`config.mk`:
```
export PLATFORM = asap7
export DESIGN_NAME = v0_display_scanner
export DESIGN_NICKNAME = d
export VERILOG_FILES = /design/src/rtl/v0_display_scanner.sv
export SDC_FILE = /design/constraint.sdc
export NUM_CORES = 1
export LEC_CHECK = 0
export BUFFER_PORTS_ARGS = -buffer_cell BUFx3_ASAP7_75t_R
export CAP_MARGIN = 20
export CORE_UTILIZATION = 60
export CORNER = TC
export CTS_BUF_LIST = BUFx8_ASAP7_75t_R
export DETAILED_ROUTE_END_ITERATION = 8
export PLACE_DENSITY = 0.83
export SYNTH_ARGS = -nofsm -noshare
export SYNTH_HDL_FRONTEND = slang
export SYNTH_SLANG_ARGS = --single-unit
```
`constraint.sdc`:
```
# times in ps, capacitances in fF
create_clock -name CLK_IN -period 940 [get_ports CLK_IN]
set_input_delay 141 -clock CLK_IN [delete_from_list [all_inputs] [get_ports CLK_IN]]
set_output_delay 141 -clock CLK_IN [all_outputs]
set_load 5 [all_outputs]
```
`src/rtl/v0_display_scanner.sv`:
```
// Multiplexed 4-digit hex display of the CPU $v0 register, paging between halfwords.
// Optional leading-zero blanking: define V0_DISP_BLANK_LEADING_ZERO_EN.
module v0_display_scanner #(
  parameter int REFRESH_DIV = 50000,
  parameter int PAGE_DIV    = 1000
) (
  input  logic        CLK_IN,
  input  logic        GLOBALRESET,
  input  logic [31:0] value_in,
  input  logic        load_in,
  input  logic        hold_in,
  output logic [6:0]  seg_out,
  output logic [3:0]  digit_out,
  output logic        page_out
);

  localparam logic [19:0] REFRESH_MAX = 20'(REFRESH_DIV - 1);
  localparam logic [15:0] PAGE_MAX    = 16'(PAGE_DIV - 1);

  logic [31:0] shadow;
  logic [19:0] refresh_cnt;
  logic [1:0]  index;
  logic [15:0] scan_cnt;

  logic        refresh_wrap;
  logic        scan_done;
  logic [15:0] half;
  logic [3:0]  nibble;
  logic        blank;
  logic [6:0]  seg_next;
  logic [3:0]  digit_next;

  function automatic logic [6:0] hex_glyph(input logic [3:0] n);
    case (n)
      4'h0:    hex_glyph = 7'b1000000;
      4'h1:    hex_glyph = 7'b1111001;
      4'h2:    hex_glyph = 7'b0100100;
      4'h3:    hex_glyph = 7'b0110000;
      4'h4:    hex_glyph = 7'b0011001;
      4'h5:    hex_glyph = 7'b0010010;
      4'h6:    hex_glyph = 7'b0000010;
      4'h7:    hex_glyph = 7'b1111000;
      4'h8:    hex_glyph = 7'b0000000;
      4'h9:    hex_glyph = 7'b0010000;
      4'hA:    hex_glyph = 7'b0001000;
      4'hB:    hex_glyph = 7'b0000011;
      4'hC:    hex_glyph = 7'b1000110;
      4'hD:    hex_glyph = 7'b0100001;
      4'hE:    hex_glyph = 7'b0000110;
      default: hex_glyph = 7'b0001110;
    endcase
  endfunction

  always_comb begin
    refresh_wrap = (refresh_cnt == REFRESH_MAX);
    scan_done    = refresh_wrap && (index == 2'd3);
    half         = page_out ? shadow[31:16] : shadow[15:0];
    nibble       = half[{index, 2'b00} +: 4];
`ifdef V0_DISP_BLANK_LEADING_ZERO_EN
    // A digit is a leading zero when it and everything above it in the halfword is zero.
    blank        = (index != 2'd0) && ((half >> {index, 2'b00}) == 16'd0);
`else
    blank        = 1'b0;
`endif
    seg_next     = blank ? 7'b1111111 : hex_glyph(nibble);
    digit_next   = ~(4'b0001 << index);
  end

  // Outputs are registered from the current state, so they trail index/page/shadow by one edge.
  always_ff @(posedge CLK_IN) begin
    // NOTE: non-blocking assignments make every register sample pre-edge values, so a load
    // coinciding with an index wrap reaches the outputs together on the following edge.
    if (GLOBALRESET) begin
      shadow      <= '0;
      refresh_cnt <= '0;
      index       <= '0;
      scan_cnt    <= '0;
      page_out    <= 1'b0;
      seg_out     <= 7'b1111111;
      digit_out   <= 4'b1111;
    end else begin
      if (load_in) shadow <= value_in;

      refresh_cnt <= refresh_wrap ? 20'd0 : refresh_cnt + 20'd1;
      if (refresh_wrap) index <= index + 2'd1;

      if (hold_in) begin
        scan_cnt <= '0;
      end else if (scan_done) begin
        if (scan_cnt >= PAGE_MAX) begin
          scan_cnt <= '0;
          page_out <= ~page_out;
        end else begin
          scan_cnt <= scan_cnt + 16'd1;
        end
      end

      seg_out   <= seg_next;
      digit_out <= digit_next;
    end
  end

endmodule

```
==> impl_metrics.ini, run 1 <==
[run_status]
status = complete, no violations

[pwr]
vdd_ir_drop_max_mv = 1.07
leakagePower_nw = 50.1
powerDensity_nw_per_um2 = 3460

[detailed_routing]
drt_iter0_drc = 137
vias_per_cell = 7.05
vias = 3424
ant_nets = 0
wirelength_um = 796
first_pass_iters = 3
wl_per_cell_um = 1.64
drcViolationCount = 0

[finish]
nets = 451
syn_to_final_growth_pct = 13.5
drive_gt1_share_pct = 35.5
fin_cells = 486
diodes = 0

[floorplanning]
die-area_um2 = 126
start_util_pct = 62.6
die_w_um = 11.2
die_y_um = 11.2
row_count = 33
pin_count = 48
core_um2 = 81.8

[synth]
synth.distinct_cells = 29
yosys_warnings = 1
yosys.area_share.simple_pct = 28.6
ys_top_cells_by_count = 76 x DFFHQNx1, 56 x NAND2x1, 36 x OA211x2, 31 x AND2x2, 26 x AND3x1
ys_top_cells_by_area = DFFHQNx1 43%, NAND2x1 9.6%, OA211x2 8.2%, AND2x2 5.3%, AND3x1 4.4%
synth_comb_area_leader = simple AND/OR/NAND/NOR gates
syn_inst = 377
synth_adder_area_share_pct = 0.256
ys_seq_elements = 76
yosysMostFrequentCell = DFFHQNx1
synth_compound_area_share_pct = 20.9
async_reset_ff_share_pct = 0
synth-xor-area-share_pct = 2.19
synthFlopType = DFFHQNx1
syn-cell-area_um2 = 51.2
ys_seq_area_share_pct = 43.3
syn_nets = 413
synth.avg_cell_area_um2 = 0.136
synth_top_area_cell = DFFHQNx1
synth_top_cell_area_share_pct = 43.3

[sta]
worst_slew_pin_slew_ps = 253
relSlewSlack_pct = 20.8
setup_tns_ps = 0
fmax_mhz = 2660
hold_viol = 0
fin_crit_sh_pct = 40.0
skew_ps = 3.52
rsz0062_at_grt = false
setup_viol = 0
slew_viol_final = 0
layout_min_cycle_time_ps = 376

[clock_tree]
cts_tree = done
cts_made_buffers = 9
clockBufferDepth = 2
cts_resized = 0
ctsHtreeMaxLevel = 3
ctsHoldBuffers = 0
cts_sinks = 76
postCtsSetupBuffers = 0
clk-insertion-delay-late_ps = 54
root_buffer = BUFx8
clk_transition_reported_paths_ps = 18

[global_route]
grtUsageTotal_pct = 8.23
grt_max_degree = 65
grt_pass1_wl_mm = 1.37
grt_pass1_vias = 3188
grt_overflow_total = 0

[placed_design]
gp_congestion = 0.554
dp_hpwl_um = 573
place_inst = 470
io_buffers = 47

[setup_path]
crit_type = flop to flop
cp.required_ps = 985
worstPathMaxFanout = 10
crit_arrival_ps = 421
end_kind = flop
start_kind = flop

[run]
cap_violations = 0

[min_path]
min_path_type = flop to flop
==> power by group <==
part	internal, mW	total (mW)	switching, mW
Combinational	0.0136	0.0246	0.0109
Clock	0.0362	0.0741	0.0378
Sequential	0.0999	0.103	0.00272
Total	0.150	0.201	0.0515
==> cells by family after synthesis <==
family	count (synthesis)
AND/OR/NAND/NOR	163
AO/OA/AOI/OAI	90
flip-flops	76
buffers and inverters	40
XOR/XNOR	7
adder cells (fa/ha/maj)	1
==> flip-flops by register name, indices dropped and copies added (netlist names) <==
register / count
digit_out: 4
index: 2
page_out: 1
refresh_cnt: 20
scan_cnt: 10
seg_out: 7
shadow: 32
==> worst max-delay path, cell delays in order (launching register included) <==
cell	delay, ps
DFFHQNx1	72
OR4x1	54
OR3x1	32
OR4x1	65
OR4x1	76
XOR2x2	47
AND2x2	19
==> stage by stage <==
step / setup WS [ps] / total power [mW] / area (um^2) / util, % / hold WS (ps)
floorplan: 591 / 0.124 / 51.2 / - / 65.5
global placement: 569 / 0.130 / 55.8 / 68.2 / 66.9
detailed placement: 560 / 0.130 / 55.8 / 68.2 / 68.8
CTS: 565 / 0.202 / 58.1 / 71.1 / 69.4
global route: 553 / 0.206 / 58.1 / 71.1 / 71.2
finish: 564 / 0.201 / 58.1 / 71.1 / 68.9
==> layout make-up <==
cell class | instances | area (um^2)
multi-input combinational | 261 | 26.6
timing repair buffer | 48 | 4.20
fill | 395 | 23.6
tap | 66 | 1.92
inverter | 19 | 0.846
clock buffer | 9 | 1.57
clock inverter | 7 | 0.816
sequential | 76 | 22.2
==> per-layer routing <==
metal | up-vias | track usage (%) | wire (um)
M7 | - | 0 | 0
M6 | 0 | 0 | 0
M5 | 0 | 3.08 | 26
M4 | 26 | 3.10 | 55
M3 | 133 | 15.2 | 370
M2 | 1853 | 19.1 | 344
M1 | 1412 | - | -
==> path summary, 6_finish.rpt <==
| path | slack, ps | cells past startpoint | endpoint | startpoint |
|---|---|---|---|---|
| setup / recovery | 564 | 6 | scan_cnt[5] | refresh_cnt[0] |
| hold / removal | 69 | 2 | scan_cnt[8] | scan_cnt[8] |
| setup reg to reg | 564 | 6 | scan_cnt[5] | refresh_cnt[0] |
| hold reg to reg | 69 | 2 | scan_cnt[8] | scan_cnt[8] |
==> cell usage in the layout (no fill, tap or decap), types with 3 or more instances in the layout <==
cell type | Yosys | routed
DFFHQNx1 | 76 | 76
NAND2x1 | 56 | 56
BUFx3 | 1 | 48
OA211x2 | 36 | 36
AND2x2 | 31 | 31
AND3x1 | 26 | 26
OR3x1 | 24 | 24
AO21x1 | 23 | 23
INVx1 | 19 | 18
OAI21x1 | 10 | 10
BUFx8 | 0 | 9
AOI22x1 | 8 | 8
OR4x1 | 8 | 8
OR2x2 | 6 | 6
OR5x1 | 5 | 5
AND4x1 | 4 | 4
AO221x1 | 4 | 4
XOR2x2 | 4 | 4
AO22x1 | 3 | 3
XNOR2x2 | 3 | 3
No activity file was read; power rests on OpenSTA's default activity.
==> inputs of run 2 (changes only) <==
--- a/config.mk
+++ b/config.mk
@@ -5,13 +5,14 @@
 export SDC_FILE = /design/constraint.sdc
 export NUM_CORES = 1
 export LEC_CHECK = 0
+export ABC_AREA = 1
 export BUFFER_PORTS_ARGS = -buffer_cell BUFx3_ASAP7_75t_R
 export CAP_MARGIN = 20
-export CORE_UTILIZATION = 60
+export CORE_UTILIZATION = 55
 export CORNER = TC
 export CTS_BUF_LIST = BUFx8_ASAP7_75t_R
 export DETAILED_ROUTE_END_ITERATION = 8
-export PLACE_DENSITY = 0.83
+export PLACE_DENSITY = 0.8
 export SYNTH_ARGS = -nofsm -noshare
 export SYNTH_HDL_FRONTEND = slang
 export SYNTH_SLANG_ARGS = --single-unit
==> constraint.sdc (replaced) <==
# times in ps, capacitances in fF
create_clock -name CLK_IN -period 314 [get_ports CLK_IN]
set_input_delay 47.1 -clock CLK_IN [delete_from_list [all_inputs] [get_ports CLK_IN]]
set_output_delay 47.1 -clock CLK_IN [all_outputs]
set_load 5 [all_outputs]
==> run 2 against run 1 <==
Via count rose by 13%. Wire length rose by 20%. Sequential cell count did not move. Synthesized cell count rose by 26%. Area after synthesis rose by 23%. Setup slack got worse by 540 ps. Combinational power rose to 3.1 times the previous value.
==> impl_metrics.ini, run 2 <==
[synth]
synth.distinct_cells = 34
yosys_warnings = 1
synth_top_cell_area_share_pct = 35.3
syn-cell-area_um2 = 62.8
syn_nets = 511
synth_top_area_cell = DFFHQNx1
ys_top_cells_by_area = DFFHQNx1 35%, NAND2x1 12%, AOI21x1 6.3%, NAND3x1 5.9%, NOR2x1 5.6%
syn_inst = 475
yosysMostFrequentCell = NAND2x1
ys_top_cells_by_count = 86 x NAND2x1, 76 x DFFHQNx1, 55 x INVx1, 40 x NOR2x1, 34 x AOI21x1
async_reset_ff_share_pct = 0
synthFlopType = DFFHQNx1
ys_seq_area_share_pct = 35.3
synth.avg_cell_area_um2 = 0.132
ys_seq_elements = 76

[setup_path]
worstPathMaxFanout = 19
max_stage_delay_ps = 60
setup.worst_path.start = page_out
r2r_start = page_out
cp.required_ps = 355
end_kind = flop
crit_arrival_ps = 330
crit_type = flop to flop
crit_chain = BUFx24 > CKINVDCx16 > NAND2x1 > NAND3x1 > INVx1 > NOR2x1 > NAND2x2 > NOR2x2 > NOR2x2 > NAND2x1 > NAND2x2
start_kind = flop
r2r_end = seg_out[1]
r2r_cells = 11
cp-endpoint = seg_out[1]
cp_slowest_cell = DFFHQNx1
r2r_setup_slack_ps = 25

[floorplanning]
core_um2 = 112
die-area_um2 = 161
row_count = 39
pin_count = 48
start_util_pct = 56.0
die_w_um = 12.7
die_y_um = 12.7

[finish]
diodes = 0
reg.largest.list = shadow: 32 flops, refresh_cnt: 20 flops, scan_cnt: 10 flops
largest_reg_flops = 32
drive_gt1_share_pct = 32.1
layout_common_cells = 86 x NAND2x1, 76 x DFFHQNx1, 56 x BUFx3
layout_commonest_cell = NAND2x1
fin_area_um2 = 70.3
regMostFlops = shadow
nets = 560
syn_to_final_growth_pct = 12.0

[clock_tree]
ctsHtreeMaxLevel = 3
clk_transition_reported_paths_ps = 16
cts_sinks = 76
clockBufferDepth = 2
cts_tree = done
postCtsSetupBuffers = 0
clk-insertion-delay-late_ps = 54
root_buffer = BUFx8
cts_made_buffers = 9
cts_resized = 0
ctsHoldBuffers = 0

[global_route]
grt_pass1_wl_mm = 1.66
grt_pass1_vias = 3771
grtUsageTotal_pct = 7.78
grt_max_degree = 36
grt_overflow_total = 0

[detailed_routing]
drcViolationCount = 0
vias_per_cell = 6.36
ant_nets = 0
drt-m2-wl_um = 397
wl_m4_um = 75
wirelength_um = 959
drt_iter0_drc = 68
vias = 3859
m3_length_um = 454
first_pass_iters = 3
wl_per_cell_um = 1.58

[placed_design]
gp_congestion = 0.555
dp_hpwl_um = 760
io_buffers = 47
post-place-ws_ps = 23.2
place_area_um2 = 68.2

[pwr]
leakagePower_nw = 63.2
vdd_ir_drop_max_mv = 4.17
powerDensity_nw_per_um2 = 8510

[sta]
layout_min_cycle_time_ps = 289
setup_tns_ps = 0
setup_ws_ps = 25.5
fmax_mhz = 3470
skew_ps = 3.73
hold_viol = 0
worst_slew_pin_slew_ps = 132
slew_viol_final = 0
relSlewSlack_pct = 58.8
holdWs_ps = 15.7
rsz0062_at_grt = false
setup_viol = 0
fin_crit_sh_pct = 91.9

[min_path]
min_path_type = input port to flop

[run_status]
status = complete, no violations

[run]
cap_violations = 0
run 2: how the worst min path moves through the flow:
stage,start,to,slack [ps],cells past startpoint
6_report,value_in[0],shadow[0],16,2
5_1_grt,value_in[0],shadow[0],12,2
4_1_cts,value_in[1],shadow[1],14,2
3_5_place_dp,refresh_cnt[0],refresh_cnt[0],69,1
3_3_place_gp,refresh_cnt[18],refresh_cnt[18],67,3
2_1_floorplan,value_in[0],shadow[0],58,1
run 2: logic make-up (layout without fill, tap and decap cells):
| family | Yosys count | after routing | share of synthesized area (%) |
|---|---|---|---|
| AND/OR/NAND/NOR | 206 | 206 | 34.8 |
| AO/OA/AOI/OAI | 101 | 101 | 18.2 |
| buffers and inverters | 80 | 134 | 8.59 |
| flip-flops | 76 | 76 | 35.3 |
| XOR/XNOR | 12 | 12 | 3.11 |
run 2: cell type report:
class                      instances  area, um^2
clock buffer                       9        1.57
clock inverter                     7       0.510
fill                             554        41.7
inverter                          60        3.11
multi-input combinational        319        35.2
sequential                        76        22.2
tap                               78        2.27
timing repair buffer              58        5.48
run 2: worst max-delay path: cells and delay by family (launching register included):
| kind | cells | cell delay [ps] |
|---|---|---|
| simple gates | 8 | 145 |
| buf+inv | 3 | 64 |
| flops | 1 | 60 |
run 2: stage by stage:
step / instances / utilization, % / total power, mW
2_1_floorplan: 475 / - / 0.376
3_3_place_gp: 591 / 60.9 / 0.394
3_5_place_dp: 591 / 60.9 / 0.395
4_1_cts: 607 / 62.8 / 0.602
5_1_grt: 607 / 62.8 / 0.616
6_report: 607 / 62.8 / 0.598
run 2: per-layer routing:
layer	GRT usage, %	part of all wire (%)	vias to the layer above
M6	0	0	0
M7	0	0	-
M2	17.7	41	2050
M1	-	-	1625
M5	2.92	3.2	0
M3	14.4	47	148
M4	3.19	7.8	36
run 2: power by group:
part           total [mW]  switching [mW]  internal [mW]
Combinational      0.0765          0.0402         0.0363
Clock               0.213           0.107          0.106
Sequential          0.309         0.00990          0.299
Total               0.598           0.157          0.441
